## config.mk

```make
export PLATFORM = asap7
export DESIGN_NAME = spimaster_flat
export DESIGN_NICKNAME = d
export VERILOG_FILES = /design/src/rtl/spimaster_if.sv /design/src/rtl/spimaster.sv /design/src/flat_wrapper.sv
export SDC_FILE = /design/constraint.sdc
export NUM_CORES = 1
export LEC_CHECK = 0
export BUFFER_PORTS_ARGS = -buffer_cell BUFx4_ASAP7_75t_R
export CAP_MARGIN = 15
export CELL_PAD_IN_SITES_DETAIL_PLACEMENT = 0
export CELL_PAD_IN_SITES_GLOBAL_PLACEMENT = 1
export CORE_UTILIZATION = 48
export CORNER = BC
export DETAILED_ROUTE_END_ITERATION = 16
export PLACE_DENSITY = 0.89
export SYNTH_ARGS = -nofsm -noshare
export SYNTH_HDL_FRONTEND = slang
export SYNTH_SLANG_ARGS = --single-unit
export TNS_END_PERCENT = 1
```

## constraint.sdc

```tcl
# times in ps, capacitances in fF
create_clock -name clk_clk -period 240 [get_ports clk_clk]
set_input_delay 12 -clock clk_clk [delete_from_list [all_inputs] [get_ports clk_clk]]
set_output_delay 12 -clock clk_clk [all_outputs]
set_load 5 [all_outputs]
```

## src/rtl/spimaster_if.sv

```systemverilog
// rtl/spimaster_if.sv - stream and SPI pin bundle for spimaster
interface spimaster_if;
  logic       sink_ready;
  logic       sink_valid;
  logic [7:0] sink_data;
  logic       sink_endofpacket;
  logic       source_ready;
  logic       source_valid;
  logic [7:0] source_data;
  logic       spi_sclk;
  logic       spi_mosi;
  logic       spi_miso;
  logic       spi_nss;

  modport master (
    output sink_ready,
    input  sink_valid, sink_data, sink_endofpacket,
    input  source_ready,
    output source_valid, source_data,
    output spi_sclk, spi_mosi, spi_nss,
    input  spi_miso
  );

  modport slave (
    input  sink_ready,
    output sink_valid, sink_data, sink_endofpacket,
    output source_ready,
    input  source_valid, source_data,
    input  spi_sclk, spi_mosi, spi_nss,
    output spi_miso
  );
endinterface

```

## src/rtl/spimaster.sv

```systemverilog
// rtl/spimaster.sv - byte-oriented mode-0 SPI master with Avalon-ST streams
module spimaster #(
  parameter int CLK_DIV = 4,
  parameter int CS_GAP  = 2
) (
  input logic         clk_clk,
  input logic         reset_reset_n,
  spimaster_if.master bus
);
  typedef enum logic [2:0] {IDLE, SHIFT, NEXT, TAIL, GAP} state_t;

  localparam logic [7:0] HALF   = 8'(CLK_DIV);
  localparam logic [7:0] GAPLEN = 8'(CS_GAP);

  state_t     state;
  logic [7:0] cnt;
  logic [7:0] tx_sr;
  logic [7:0] rx_sr;
  logic [7:0] src_data;
  logic [2:0] bit_cnt;
  logic [1:0] miso_sync;
  logic       eop;
  logic       sclk;
  logic       nss;
  logic       snk_rdy;
  logic       src_vld;
  logic       src_take;
  logic       snk_take;
  logic       rdy_after;

  assign src_take  = src_vld && bus.source_ready;
  assign snk_take  = bus.sink_valid && snk_rdy;
  // The sink may only reopen when no RX byte will still be pending after this edge
  assign rdy_after = !src_vld || bus.source_ready;

  assign bus.sink_ready   = snk_rdy;
  assign bus.source_valid = src_vld;
  assign bus.source_data  = src_data;
  assign bus.spi_sclk     = sclk;
  assign bus.spi_mosi     = tx_sr[7];
  assign bus.spi_nss      = nss;

  // Two-flop synchronizer bringing MISO into the clk_clk domain
  always_ff @(posedge clk_clk or negedge reset_reset_n) begin
    if (!reset_reset_n) miso_sync <= 2'b00;
    else                miso_sync <= {miso_sync[0], bus.spi_miso};
  end

  // Transfer FSM: chip select, SCLK phases, shift registers and stream handshakes
  always_ff @(posedge clk_clk or negedge reset_reset_n) begin
    if (!reset_reset_n) begin
      state    <= IDLE;
      cnt      <= 8'd0;
      tx_sr    <= 8'd0;
      rx_sr    <= 8'd0;
      src_data <= 8'd0;
      bit_cnt  <= 3'd0;
      eop      <= 1'b0;
      sclk     <= 1'b0;
      nss      <= 1'b1;
      snk_rdy  <= 1'b0;
      src_vld  <= 1'b0;
    end else begin
      if (src_take) src_vld <= 1'b0;
      case (state)
        IDLE, NEXT: begin
          if (snk_take) begin
            tx_sr   <= bus.sink_data;
            eop     <= bus.sink_endofpacket;
            nss     <= 1'b0;
            cnt     <= 8'd0;
            bit_cnt <= 3'd0;
            snk_rdy <= 1'b0;
            state   <= SHIFT;
          end else begin
            snk_rdy <= rdy_after;
          end
        end
        SHIFT: begin
          // cnt starts at 0 so the first phase spans one extra cycle after NSS falls
          if (cnt == HALF) begin
            cnt  <= 8'd1;
            sclk <= ~sclk;
            if (!sclk) begin
              rx_sr <= {rx_sr[6:0], miso_sync[1]};
            end else if (bit_cnt == 3'd7) begin
              // MOSI is left on bit 0 of this byte until the next byte loads
              src_data <= rx_sr;
              src_vld  <= 1'b1;
              bit_cnt  <= 3'd0;
              state    <= eop ? TAIL : NEXT;
            end else begin
              bit_cnt <= bit_cnt + 3'd1;
              tx_sr   <= {tx_sr[6:0], 1'b0};
            end
          end else begin
            cnt <= cnt + 8'd1;
          end
        end
        TAIL: begin
          if (cnt == HALF) begin
            nss   <= 1'b1;
            cnt   <= 8'd1;
            state <= GAP;
          end else begin
            cnt <= cnt + 8'd1;
          end
        end
        GAP: begin
          if (cnt == GAPLEN) begin
            cnt     <= 8'd0;
            snk_rdy <= rdy_after;
            state   <= IDLE;
          end else begin
            cnt <= cnt + 8'd1;
          end
        end
        default: state <= IDLE;
      endcase
    end
  end
endmodule
```

## src/flat_wrapper.sv

```systemverilog
// flat-port wrapper written by rule: the top's interface ports become plain ports
module spimaster_flat 
#(
  parameter int CLK_DIV = 4,
  parameter int CS_GAP  = 2
)
  (clk_clk, reset_reset_n, bus_sink_ready, bus_sink_valid, bus_sink_data, bus_sink_endofpacket, bus_source_ready, bus_source_valid, bus_source_data, bus_spi_sclk, bus_spi_mosi, bus_spi_nss, bus_spi_miso);
  spimaster_if bus_i ();
  input logic clk_clk;
  input logic reset_reset_n;
  output wire logic [$bits(bus_i.sink_ready)-1:0] bus_sink_ready;
  input wire logic [$bits(bus_i.sink_valid)-1:0] bus_sink_valid;
  input wire logic [$bits(bus_i.sink_data)-1:0] bus_sink_data;
  input wire logic [$bits(bus_i.sink_endofpacket)-1:0] bus_sink_endofpacket;
  input wire logic [$bits(bus_i.source_ready)-1:0] bus_source_ready;
  output wire logic [$bits(bus_i.source_valid)-1:0] bus_source_valid;
  output wire logic [$bits(bus_i.source_data)-1:0] bus_source_data;
  output wire logic [$bits(bus_i.spi_sclk)-1:0] bus_spi_sclk;
  output wire logic [$bits(bus_i.spi_mosi)-1:0] bus_spi_mosi;
  output wire logic [$bits(bus_i.spi_nss)-1:0] bus_spi_nss;
  input wire logic [$bits(bus_i.spi_miso)-1:0] bus_spi_miso;
  assign bus_sink_ready = bus_i.sink_ready;
  assign bus_i.sink_valid = bus_sink_valid;
  assign bus_i.sink_data = bus_sink_data;
  assign bus_i.sink_endofpacket = bus_sink_endofpacket;
  assign bus_i.source_ready = bus_source_ready;
  assign bus_source_valid = bus_i.source_valid;
  assign bus_source_data = bus_i.source_data;
  assign bus_spi_sclk = bus_i.spi_sclk;
  assign bus_spi_mosi = bus_i.spi_mosi;
  assign bus_spi_nss = bus_i.spi_nss;
  assign bus_i.spi_miso = bus_spi_miso;
  spimaster #(.CLK_DIV(CLK_DIV), .CS_GAP(CS_GAP)) u_core (.clk_clk(clk_clk), .reset_reset_n(reset_reset_n), .bus(bus_i));
endmodule
```

== After elaboration in Yosys (flattened, before gate mapping) ==
Cells that the tools add are included.
Widths: inputs -> output; s select.

* Bits of input ports: 14
* Output and inout bits: 13
* Word-level logic and storage cells: 83
* Flip-flop bits (word level): 45

* Eq/ne operators: 14
* $add $sub $neg: 2
* Mux-type cells: 33
* Bitwise operators: 1
* Reduce and logical (&&, ||, !) cells: 21

{| class="wikitable"
|+ Operators with widths
! operator !! count
|-
| $mux 8 || 7
|-
| $mux 3 || 10
|-
| $pmux 8 s3 || 1
|-
| $pmux 8 s2 || 1
|-
| $ne 2x1->1 const B || 6
|-
| $pmux 3 s4 || 1
|-
| $mux 1 || 10
|-
| $add 8x1->8 const B || 1
|-
| $eq 8x2->1 const B || 1
|-
| $eq 8x3->1 const B || 1
|-
| $reduce_and 2->1 || 4
|-
| $reduce_and 4->1 || 2
|-
| $eq 3x2->1 const B || 2
|-
| $eq 3x3->1 const B || 2
|-
| $pmux 3 s2 || 1
|-
| $reduce_and 3->1 || 2
|-
| $reduce_and 6->1 || 1
|-
| $reduce_bool 2->1 || 3
|-
| $reduce_and 5->1 || 1
|-
| $pmux 1 s2 || 2
|-
| $reduce_or 2->1 || 2
|-
| $add 3x1->3 const B || 1
|-
| $eq 3x1->1 const B || 1
|-
| $logic_not 3->1 || 1
|-
| other kinds (6) || 7
|}

== Longest topological paths before layout ==
Gate-level depths: netlist of the first run.

* Word-level depth: 6
* Mapped depth: 8
* Gate-level depth less buffers: 5

== Least setup slack after synthesis of the first run ==
No wires, ideal clock.

* Kind: register -> register
* Start: reg u_core.snk_rdy, in the netlist u_core.bus.sink_ready
* End: reg u_core.bit_cnt[2]
* Arrival time: 188.5 ps
* Setup time: 14.6 ps
* Data required time: 225.4 ps
* Period minus slack after synthesis: 203.1 ps
* Stages on the path, launching flop included: 8
* Slack: 36.9 ps
* Path buffers: 2
* Cells stage by stage: DFFASRHQNx1 > INVx1 > AND4x1 > BUFx2 > AO21x2 > BUFx6f > AND4x1 > AO21x2

* Cells in the longest elaborated chain, start to end: 3

{| class="wikitable"
|+ RTL lines
! element !! RTL line !! RTL
|-
| start, declared || spimaster.sv:25 || <nowiki>logic snk_rdy;</nowiki>
|-
| start signal, assigned || spimaster.sv:76 || <nowiki>snk_rdy <= rdy_after;</nowiki>
|-
| start signal, assigned || spimaster.sv:112 || <nowiki>snk_rdy <= rdy_after;</nowiki>
|-
| $logic_and 1x1->1 || spimaster.sv:32 || <nowiki>assign snk_take = bus.sink_valid && snk_rdy;</nowiki>
|-
| $ne 2x1->1 (no source line) || -- ||
|-
| $reduce_and 4->1 (no source line) || -- ||
|-
| end signal, assigned || spimaster.sv:93 || <nowiki>bit_cnt <= bit_cnt + 3'd1;</nowiki>
|-
| end, declared || spimaster.sv:20 || <nowiki>logic [2:0] bit_cnt;</nowiki>
|}

No other way between the ends.
A chain may end at the register's enable or synchronous reset.

== Worst setup path in the final report of the first run ==
* Start: reg u_core.cnt[3]
* End: reg u_core.tx_sr[0]

* Cells in the longest elaborated chain, start to end: 3

{| class="wikitable"
|+ RTL lines
! element !! RTL line !! RTL
|-
| start, declared || spimaster.sv:16 || <nowiki>logic [7:0] cnt;</nowiki>
|-
| start signal, assigned || spimaster.sv:97 || <nowiki>cnt <= cnt + 8'd1;</nowiki>
|-
| start signal, assigned || spimaster.sv:106 || <nowiki>cnt <= cnt + 8'd1;</nowiki>
|-
| start signal, assigned || spimaster.sv:115 || <nowiki>cnt <= cnt + 8'd1;</nowiki>
|-
| $eq 8x3->1 || spimaster.sv:81 || <nowiki>if (cnt == HALF) begin</nowiki>
|-
| $ne 2x1->1 (no source line) || -- ||
|-
| $reduce_and 5->1 (no source line) || -- ||
|-
| end signal, assigned || spimaster.sv:68 || <nowiki>tx_sr <= bus.sink_data;</nowiki>
|-
| end signal, assigned || spimaster.sv:94 || <nowiki>tx_sr <= {tx_sr[6:0], 1'b0};</nowiki>
|-
| end, declared || spimaster.sv:17 || <nowiki>logic [7:0] tx_sr;</nowiki>
|}

No other way between the ends.

==> results of run 1 <==
cells by family after synthesis:
| logic type | synth area share [%] |
|---|---|
| flops | 50.1 |
| other cells | 0.128 |
| compound gates | 19.7 |
| xor+xnor | 2.36 |
| buf+inv | 7.75 |
| simple gates | 19.9 |
stage by stage:
| stage | area [sq um] | worst slack, ps |
|---|---|---|
| after floorplan | 36.0 | 36.9 |
| after global placement | 39.8 | 38.4 |
| after detailed placement | 39.8 | 37.3 |
| after CTS | 41.7 | 34.6 |
| after global routing | 42.0 | 28.0 |
| final | 42.0 | 32.2 |
per-layer routing:
layer | part of all wire [%] | global-route usage (%) | vias to the layer above
M1 | - | - | 906
M6 | 0 | 0 | 0
M4 | 8.1 | 1.70 | 23
M7 | 0 | 0 | -
M2 | 39 | 15.1 | 1317
M3 | 48 | 13.3 | 119
M5 | 4.1 | 2.61 | 0
final timing paths:
| kind | start | end | slack, ps |
|---|---|---|---|
| setup reg to reg | u_core.cnt[3] | u_core.tx_sr[0] | 32 |
| hold reg to reg | u_core.miso_sync[0] | u_core.miso_sync[1] | 33 |
| max in group asynchronous | reset_reset_n | u_core.state[1] | 162 |
| min in group asynchronous | reset_reset_n | u_core.bus.spi_nss | 13 |
| setup / recovery | u_core.cnt[3] | u_core.tx_sr[0] | 32 |
| hold / removal | bus_spi_miso | u_core.miso_sync[0] | 9 |
worst max-delay path: cells and delay by family (launching register included):
| kind | cells | cell delay, ps |
|---|---|---|
| AO/OA/AOI/OAI | 3 | 80 |
| AND/OR/NAND/NOR | 2 | 69 |
| flip-flops | 1 | 54 |
state kept, by name, summed over array words and instances, names as in the netlist:
register                 flops
u_core.cnt                   8
u_core.bus.spi_nss           1
u_core.bus.source_data       8
u_core.miso_sync             2
u_core.eop                   1
u_core.bus.spi_sclk          1
u_core.bit_cnt               3
u_core.rx_sr                 8
u_core.state                 3
u_core.bus.source_valid      1
u_core.bus.sink_ready        1
u_core.tx_sr                 8
area by class of cell:
| cell class | instances | area (sq um) |
|---|---|---|
| clock inverter | 1 | 0.0729 |
| clock buffer | 7 | 0.612 |
| tap | 60 | 1.75 |
| tie | 45 | 1.97 |
| fill | 391 | 25.7 |
| sequential | 45 | 17.1 |
| timing repair buffer | 54 | 4.78 |
| inverter | 34 | 1.50 |
| multi-input combinational | 135 | 14.3 |
placed cells by master (no fill, tap or decap):
cell type / instances
OAI21x1_ASAP7_75t_R: 5
INVx1_ASAP7_75t_R: 33
XNOR2x2_ASAP7_75t_R: 5
BUFx2_ASAP7_75t_R: 28
BUFx3_ASAP7_75t_R: 6
OR3x1_ASAP7_75t_R: 8
OR4x1_ASAP7_75t_R: 5
AND3x2_ASAP7_75t_R: 1
AND2x2_ASAP7_75t_R: 15
AND3x1_ASAP7_75t_R: 8
AO22x1_ASAP7_75t_R: 6
OA21x2_ASAP7_75t_R: 13
OR2x2_ASAP7_75t_R: 1
OA211x2_ASAP7_75t_R: 4
BUFx4_ASAP7_75t_R: 26
INVx3_ASAP7_75t_R: 1
NOR2x1_ASAP7_75t_R: 8
NOR3x1_ASAP7_75t_R: 1
DFFASRHQNx1_ASAP7_75t_R: 45
OR5x1_ASAP7_75t_R: 1
AO22x2_ASAP7_75t_R: 1
AND5x2_ASAP7_75t_R: 1
INVx2_ASAP7_75t_R: 1
OAI22x1_ASAP7_75t_R: 2
AOI21x1_ASAP7_75t_R: 8
AO21x1_ASAP7_75t_R: 11
AND4x1_ASAP7_75t_R: 6
AND5x1_ASAP7_75t_R: 1
AND4x2_ASAP7_75t_R: 2
TIEHIx1_ASAP7_75t_R: 45
AO21x2_ASAP7_75t_R: 2
BUFx8_ASAP7_75t_R: 1
AOI22x1_ASAP7_75t_R: 7
NAND2x1_ASAP7_75t_R: 13
power by group:
part           switching [mW]  internal, mW  leakage (nW)  total [mW]
combinational           0.247         0.272          16.0       0.518
clock                  0.0899        0.0547         0.462       0.145
sequential              0.112         0.384          5.08       0.496
total                   0.448         0.711          21.6        1.16
==> run summary, run 1 <==
The area of the core region was 67.8 sq um; the final core area utilization was 62.0%. The number of hold buffers added after CTS was 17. The data arrival time of the critical path was 245 ps. VDD sags by at most 6400 uV. The net count of the finished layout is 334.

In the global route stage, overall resource usage came out at 6.67%. For the worst hold slack after final layout, the log shows 9.01 ps. For the mapped cell area, the log shows 34.0 sq um. Final-report max-slew violation count: 0.

The detailed-route via count is 2365. The die covers 109 sq um. The synthesized area divided by synthesized cell count was 0.151 sq um; the share of the cycle needed by the critical path after routing was 86.6%. The count of nets left with antenna violations once routing finished came out at 0. The slowest stage of the critical path is the DFFASRHQNx1_ASAP7_75t_R cell. The run gives 43 as the number of violations reported at the end of detailed-routing iteration 0. Setup repair after global routing left no endpoint under its margin. For the worst setup path, the data required time is 277 ps. The number of buffer cells added on primary ports works out to 26. The run gives 2 as the count of H-tree levels built during CTS.

The largest fanout of any net on the critical path works out to 8. Number of standard cells in the final layout excluding fillers: 381. Post-CTS timing repair inserted 0 buffers for setup. At the pin with the least slew margin, the transition time is 145 ps.

The run gives 2200 as the via count of the first global-routing pass. The run gives 0 as the final count of hold timing violations. Type of the tightest min-delay check: input pin to register.

The congestion estimate from routability-driven global placement came to 0.530. For this configuration, the core starts out at a cell density of 50.2%. STA classifies the critical path startpoint as a register. From synthesis to final layout, the design area changed by 23.5%. Of all cell types, the one taking the most synthesized area is DFFASRHQNx1_ASAP7_75t_R. The run gives 45 as the maximum number of pins on one net before global-route repair. The tree built by TritonCTS fans out to 45 sinks. Derived from the worst setup path, the maximum achievable clock frequency is 4810 MHz. The number of storage elements in the synthesis netlist was 45. The worst setup path is captured at a register. Setup violations remaining at the end of the flow were counted as 0. In this run the clock root is driven by a BUFx2_ASAP7_75t_R.

The clock input transition at the sequential cells of the worst setup and hold paths was 29 ps. The overall die width works out to 10.4 um. TritonCTS built the clock tree.

The via density per instance is 6.21, and the number of cells in the design after placement is 351. In this run the vertical extent of the chip is 10.4 um. During I/O placement, the number of pins put on the boundary was 27. The count of unique library cells instantiated by Yosys is 33.

The worst setup path is of the register to register kind. The minimum clock period is 208 ps, and the number of buffers created by CTS is 5. Counting cells, the worst reg-to-reg path comes to 5.

Counting every instance in the synthesized netlist gives 226. Worst hold path cell count: 4. In the post-synthesis netlist, the cell with the most instances is DFFASRHQNx1_ASAP7_75t_R. After detailed routing, the number of remaining DRC violations is 0.

Maximum root-to-sink buffer count: 2. Traced cell by cell, the critical path runs through AND4x2 -> AND5x2 -> AO21x2 -> OAI21x1 -> AO22x2. In this run the tightest slew margin relative to its limit is 54.6%. In this run the biggest area consumer among cell types represents 50.1% of the synthesized area. The design draws 1.16 mW. In the final layout, the share of cells above drive strength 1 is 33.6%. The M2 routed wirelength after detailed routing came out at 228 um. The count of yosys warnings during synthesis is 1. In the detailed route, the total length drawn on M3 is 281 um. After routing, the total negative slack on setup checks comes to 0 ps.

The clock arrives with 3.42 ps of skew. The latest clock arrival within the worst-skew pair was 40 ps; the routed length per instance was 1.52 um. Ranked by instance count, the synthesized netlist is headed by 45 x DFFASRHQNx1_ASAP7_75t_R, 33 x INVx1_ASAP7_75t_R, 15 x AND2x2_ASAP7_75t_R, 13 x NAND2x1_ASAP7_75t_R, 13 x OA21x2_ASAP7_75t_R. The largest single stage delay on the critical path is 54 ps. The tools report the post-cts gate resize count as 0. In the post-synthesis netlist, the biggest area contributors are DFFASRHQNx1_ASAP7_75t_R 50%, INVx1_ASAP7_75t_R 4.2%, OA21x2_ASAP7_75t_R 3.9%, AND2x2_ASAP7_75t_R 3.9%, NAND2x1_ASAP7_75t_R 3.3%.

The async set or reset register ratio after synthesis works out to 100%. 0 antenna diodes ended up in the layout. In the synthesized netlist the dominant register cell turns out to be DFFASRHQNx1_ASAP7_75t_R. The global-route wire length before repair was 965 um; the leakage component of the power was 21.6 nW.

The tools report the detailed-routed wire length on M4 as 47 um. The estimated wirelength of the detail-placed design was 410 um; the cell row count was 30. The share of the Yosys chip area taken by registers is 50.1%. The first detailed-routing pass took 3 iterations. The run finished with clean final reports. Power density over the cells: 27600 nW/um^2. The routed design has 581 um of wire. Max-cap violations in this run came to 0.

For this run the aggregate overflow at the end of global routing stands at 0.
(Power assumes the default switching activity.)
==> inputs of run 2 (changes only) <==
BUFFER_PORTS_ARGS = default   (was -buffer_cell BUFx4_ASAP7_75t_R)
CORE_UTILIZATION = 51   (was 48)
DONT_BUFFER_PORTS = 1   (was default)
==> run 2 against run 1 <==
  * Worst setup slack worse by 24 ps
  * Sequential share of layout area is 1.8 points higher
  * Sequential cell count stayed put
  * Non-clock buffer count is 14 lower
  * Critical endpoint is now u_core.tx_sr[1]
  * Highest routed layer unchanged
==> run summary, run 2 (synthesized netlist as in run 1, its figures left out) <==
Post-cts gate resize count: 0 (unchanged). Endpoint with the worst hold slack: u_core.bus.spi_nss. The total iterations of the first detailed-routing run was 2 (-1); the worst slew slack as a fraction of its limit was 51.5% (-3.1 points). The filler cell count was 355 (-9.2%); the height of the chip was 10.2 um (-2.4%). For the data required time at the worst endpoint, the log shows 269 ps (-8 ps). The detailed-route via count is 2275 (-3.8%), and the final routed DRC violation total is 0 (unchanged). Final net count: 320 (-4.2%). The tools report the routability congestion estimate from global placement as 0.561 (+5.8%).

The worst setup path is captured at a register. Setup repair after global routing left no endpoint under its margin. The number of buffer cells added on primary ports was 0 (-100%); the via count of the first global-routing pass was 2107 (-4.2%).

The path class of the tightest hold or removal check is input pin to register. The post-CTS setup buffer count is 0 (unchanged). End of the worst register-to-register path: u_core.tx_sr[1]. The total of hold buffers inserted after clock tree synthesis was 32 (+15); the number of buffers created by CTS was 5 (unchanged). The largest fanout of any net on the critical path came out at 8 (unchanged). The clock net sink count was 45 (unchanged); the latest clock arrival within the worst-skew pair was 41 ps (about the same).

The tools report the number of ports placed on the die boundary as 27 (unchanged). Full die area: 103 sq um (-4.8%). The maximum root-to-sink buffer count is 2 (unchanged), and the area of the core region is 63.4 sq um (-6.5%).

The global-route M4 utilization is 2.46% (+0.76 points). The logs give 53.7% (+3.5 points) for the starting density of the core and 1.17 mW (+1.2%) for the overall power consumption. The routed length per instance was 1.61 um (+5.5%); the via density per instance was 6.23 (+0.41%). The tools report the reg-to-reg startpoint as u_core.cnt[3]. In this run the most critical hold path is launched from bus_sink_valid. The final-report max-slew violation count was 0 (unchanged). In this run the worst setup path begins at u_core.cnt[3]. The critical path in this run is classified as register to register. For the final core area utilization, the log shows 63.5% (+1.5 points). The run finished with clean final reports.

The share of the cycle needed by the critical path after routing was 96.7% (+10 points). The number of violations reported at the end of detailed-routing iteration 0 is 39 (-9.3%), and the number of antenna diodes is 0 (unchanged). Type of origin of the critical path: a register. Highest-utilization routing layer at the global route stage: M2. TritonCTS built the clock tree.

The tools report the cell row count as 29 (-3.3%). The worst-case clock skew came out at 4.06 ps (+0.639 ps). The maximum ir drop on the vdd rail was 5540 uV (-13%); the total congestion overflow after global routing was 0 (unchanged). The overall die width is 10.2 um (-2.4%), and the routing usage on M2 is 18.0% (+2.9 points). The maximum number of pins on one net before global-route repair is 46 (+2.2%), and the transition time of the tightest slew-check pin is 155 ps (+9.79 ps).

For the data arrival time of the critical path, the log shows 261 ps (+16 ps). For the accumulated negative setup slack, the log shows 0 ps (unchanged). The highest clock rate is 4310 MHz (-10%). The root buffer cell chosen for the clock tree is BUFx2_ASAP7_75t_R. For the aggregate global-route resource usage, the log shows 7.44% (+0.77 points).

For the count of H-tree levels built during CTS, the log shows 2 (unchanged). Remaining antenna violation count: 0 (unchanged). The estimated wirelength of the detail-placed design is 401 um (-2.1%). The number of cell instances on the worst register-to-register path was 6 (+1).

M3 capacity usage during global routing: 13.8% (+0.57 points). The power density over the cells is 29100 nW/um^2 (+5.6%), and the max-cap violation count is 0 (unchanged). Setup slack of the worst register-to-register path: 8 ps (-24 ps). In the layout the commonest cells are 45 x DFFASRHQNx1_ASAP7_75t_R, 45 x TIEHIx1_ASAP7_75t_R, 37 x BUFx2_ASAP7_75t_R.

The worst hold path cell count is 4 (unchanged), and the leakage component of the power is 20.0 nW (-7.4%). The global-route wire length before repair was 978 um (+1.3%). The total wirelength of the detailed-routed design was 587 um (+1.0%). The final count of hold timing violations was 0 (unchanged); the synthesis-to-finish area growth was 18.4%.

The minimum clock period is 232 ps (+24.3 ps). The clock input transition at the sequential cells of the worst setup and hold paths was 30 ps (about the same); the final count of negative-setup-slack endpoints was 0 (unchanged). The ratio of cells with drive above 1 in the final layout is 30.6% (-3.0 points).
-- run 2: changes by cell type in the layout (fill, tap and decap cells not counted) --
cell | before | now
BUFx2_ASAP7_75t_R | 28 | 37
BUFx12_ASAP7_75t_R | 0 | 1
BUFx8_ASAP7_75t_R | 1 | 0
BUFx3_ASAP7_75t_R | 6 | 8
BUFx4_ASAP7_75t_R | 26 | 0
INVx3_ASAP7_75t_R | 1 | 2
-- run 2: area by class of cell --
class | count | area [sq um] | area share (%)
inverters | 34 | 1.50 | 3.73
clock inverters | 2 | 0.146 | 0.362
repair buffers | 40 | 3.03 | 7.53
flip-flops and latches | 45 | 17.1 | 42.3
multi-input cells | 135 | 14.3 | 35.5
clock buffers | 6 | 0.598 | 1.48
well taps | 58 | 1.69 | 4.20
tie cells | 45 | 1.97 | 4.88
-- run 2: worst max-delay path: stages (launching register included) --
cell and delay, ps:
DFFASRHQNx1_ASAP7_75t_R 54, AND4x2_ASAP7_75t_R 35, AND5x2_ASAP7_75t_R 33, AO21x2_ASAP7_75t_R 28, OAI21x1_ASAP7_75t_R 34, AOI22x1_ASAP7_75t_R 17
BUFx2_ASAP7_75t_R 16
-- run 2: report_power, final --
part	internal [mW]	switching, mW
combinational	0.271	0.250
sequential	0.384	0.113
clock	0.0615	0.0935
-- run 2: metal layers --
metal / up-vias / wire length [um]
M1: 878 / -
M2: 1231 / 225
M3: 140 / 271
M4: 26 / 65
M5: 0 / 24
M6: 0 / 0
M7: - / 0
-- run 2: worst max-delay path by stage --
stage                              to  cells past startpoint
floorplan           u_core.bit_cnt[2]                      7
CTS                   u_core.tx_sr[1]                      6
detailed placement    u_core.tx_sr[0]                      5
finish                u_core.tx_sr[1]                      6
global route          u_core.tx_sr[1]                      6
global placement      u_core.tx_sr[0]                      5
-- run 2: metrics by stage --
step	instance area, sq um	hold WS (ps)	instances	setup slack (ps)
finish	40.3	1.68	365	7.91
global route	40.3	1.01	365	2.86
CTS	40.3	1.66	365	8.53
detailed placement	37.2	-3.73	325	25.3
global placement	37.2	-3.50	325	27.1
floorplan	36.0	-13.8	270	36.9
==> inputs of run 3 (changes only) <==
==> constraint.sdc (replaced) <==
# times in ps, capacitances in fF
create_clock -name clk_clk -period 240 [get_ports clk_clk]
set_input_delay 24 -clock clk_clk [delete_from_list [all_inputs] [get_ports clk_clk]]
set_output_delay 24 -clock clk_clk [all_outputs]
set_load 5 [all_outputs]
==> run 3 against run 2 <==
  * Critical endpoint is now u_core.tx_sr[0]
  * Highest routed layer unchanged
  * Sequential share of layout area rose by 1.1 points
  * Final area decreased by 2.5%
  * Combinational power is 2% lower
  * First-iteration DRC count is the same
  * Hold slack improved by 1.1 ps
  * Total power is 1.2% lower
  * Sequential cell count unchanged
  * Clock power about the same
  * Critical path type unchanged
  * Cell count decreased by 3.8%
  * Non-clock buffer count down 14
  * Wire length shrank 4.8%
==> run summary, run 3 (synthesized netlist as in run 1, its figures left out) <==
The run finished with clean final reports. Compared with the post-synthesis result, the final layout area differs by 15.4%. The clock input transition at the sequential cells of the worst setup and hold paths is 30 ps (about the same).

In the layout the commonest cells are 45 x DFFASRHQNx1_ASAP7_75t_R, 45 x TIEHIx1_ASAP7_75t_R, 33 x INVx1_ASAP7_75t_R. The total area of sequential cells came out at 17.1 sq um (unchanged). Via count of the first global-routing pass: 2032 (-3.6%). The global-route wire length before repair is 939 um (-4.0%).

The total congestion overflow after global routing is 0 (unchanged), and the maximum ir drop on the vdd rail is 5530 uV (-0.15%). The logs give 0.561 (unchanged) for the routability congestion estimate from global placement and 39 (unchanged) for the number of violations reported at the end of detailed-routing iteration 0. The tools report the cell row count as 29 (unchanged).

The largest fanout of any net on the critical path was 8 (unchanged). The run gives 18.0% (-0.031 points) as the routing usage on M2. The ratio of cells with drive above 1 in the final layout is 27.3% (-3.3 points). The tree is rooted in a BUFx2_ASAP7_75t_R.

Setup repair after global routing left no endpoint under its margin. The post-place instance area is 37.2 sq um (unchanged), and the overall die width is 10.2 um (unchanged). The transition time of the tightest slew-check pin is 156 ps (+1.02 ps). The count of H-tree levels built during CTS came out at 2 (unchanged). For the number of antenna diodes, the log shows 0 (unchanged). The element type at the critical path end is a register. The tools report the total wirelength of the detailed-routed design as 559 um (-4.8%). The total iterations of the first detailed-routing run was 2 (unchanged); the data arrival time of the critical path was 273 ps (+12 ps).

The highest clock rate came out at 4280 MHz (-0.70%). The final core area utilization is 61.9% (-1.6 points). For the detailed-route via count, the log shows 2242 (-1.5%).

The latest clock arrival within the worst-skew pair was 41 ps (about the same); the data required time at the worst endpoint was 279 ps (+11 ps). For the final net count, the log shows 306 (-4.4%). The M3 capacity usage during global routing was 12.8% (-0.99 points); the share of the cycle needed by the critical path after routing was 97.4% (+0.68 points). For the post-CTS setup buffer count, the log shows 0 (unchanged). The worst slew slack as a fraction of its limit is 51.2% (-0.32 points), and the clock net sink count is 45 (unchanged). The logs give 4.31 ps (+0.257 ps) for the worst-case clock skew and 2.73 ps (+1.05 ps) for the worst hold slack after final layout. The final-report max-slew violation count is 0 (unchanged). The run gives 325 (unchanged) as the number of cells in the design after placement.

For the maximum number of pins on one net before global-route repair, the log shows 46 (unchanged). The filler cell count came out at 349 (-1.7%). The area of the core region is 63.4 sq um (unchanged).

The tools report the number of standard cells in the final layout excluding fillers as 351 (-3.8%). For the final count of negative-setup-slack endpoints, the log shows 0 (unchanged). The number of buffer cells added on primary ports was 0 (unchanged). The height of the chip came out at 10.2 um (unchanged).

The number of buffers created by CTS was 5 (unchanged). The tools report the accumulated negative setup slack as 0 ps (unchanged). The highest-utilization routing layer at the global route stage was M2.

For the max-cap violation count, the log shows 0 (unchanged). Full die area: 103 sq um (unchanged). In this run the worst hold path is classified as input pin to async pin.

The final routed DRC violation total is 0 (unchanged). The leakage component of the power is 19.3 nW (-3.3%), and the final design area excluding fillers is 39.3 sq um (-2.5%). The starting density of the core was 53.7% (unchanged). The power density over the cells was 29500 nW/um^2 (+1.4%); the final count of hold timing violations was 0 (unchanged). For the number of ports placed on the die boundary, the log shows 27 (unchanged). The maximum root-to-sink buffer count is 2 (unchanged). Minimum clock period: 234 ps (+1.64 ps).

The aggregate global-route resource usage is 7.11% (-0.33 points). For the remaining antenna violation count, the log shows 0 (unchanged). The area occupied by multi-input gates was 14.3 sq um (unchanged). The type of origin of the critical path is a register. Global-route M4 utilization: 2.50% (+0.040 points).

The classification of the worst setup path was register to register. TritonCTS built the clock tree. Via density per instance: 6.39 (+2.5%).

The estimated wirelength of the detail-placed design is 401 um (unchanged), and the routed length per instance is 1.59 um (-0.97%).
run 3: cell count changes in the layout (fill, tap and decap cells not counted), sizes merged:
cell  delta
BUF     -14
run 3: worst max-delay path, cell delays in order, from the launching register on:
cell,delay (ps)
DFFASRHQNx1_ASAP7_75t_R,54
AND4x2_ASAP7_75t_R,35
AND5x2_ASAP7_75t_R,33
AO21x2_ASAP7_75t_R,28
OAI21x1_ASAP7_75t_R,34
AO22x2_ASAP7_75t_R,31
BUFx2_ASAP7_75t_R,13
run 3: final timing paths:
check,from,slack [ps],to,cells past startpoint
worst max-delay path,u_core.cnt[4],6,u_core.tx_sr[0],6
worst min-delay path,reset_reset_n,3,u_core.cnt[5],1
worst max register to register,u_core.cnt[4],6,u_core.tx_sr[0],6
worst min register to register,u_core.miso_sync[0],32,u_core.miso_sync[1],1
max in group asynchronous,reset_reset_n,167,u_core.bus.spi_nss,1
min in group clk_clk,bus_spi_miso,3,u_core.miso_sync[0],3
run 3: routing by layer:
metal,up-vias,wire length (um)
M4,24,66
M2,1210,221
M1,850,-
M6,0,0
M7,-,0
M5,0,16
M3,158,254
run 3: repair_timing:
action                                 in CTS  in global routing
gates resized for setup                     0                  0
endpoints found under the hold margin      57                  0
hold buffers                               18                  0
run 3: through the flow:
stage               power [mW]  worst slack [ps]
global route              1.20              2.00
CTS                       1.16              8.54
floorplan                0.941              36.9
detailed placement       0.986              25.3
global placement         0.980              27.1
finish                    1.16              6.27
run 3: report_power, final:
part / switching [mW] / total (mW) / leakage (nW) / internal (mW)
logic: 0.247 / 0.508 / 13.7 / 0.261
clock network: 0.0932 / 0.155 / 0.544 / 0.0615
registers: 0.112 / 0.496 / 5.08 / 0.384
total: 0.452 / 1.16 / 19.3 / 0.707
run 3: layout make-up:
class,instances,share of cell area [%]
timing repair buffer,26,5.12
clock inverter,2,0.371
inverter,34,3.82
tie,45,5.01
sequential,45,43.4
multi-input combinational,135,36.4
clock buffer,6,1.52
tap,58,4.31
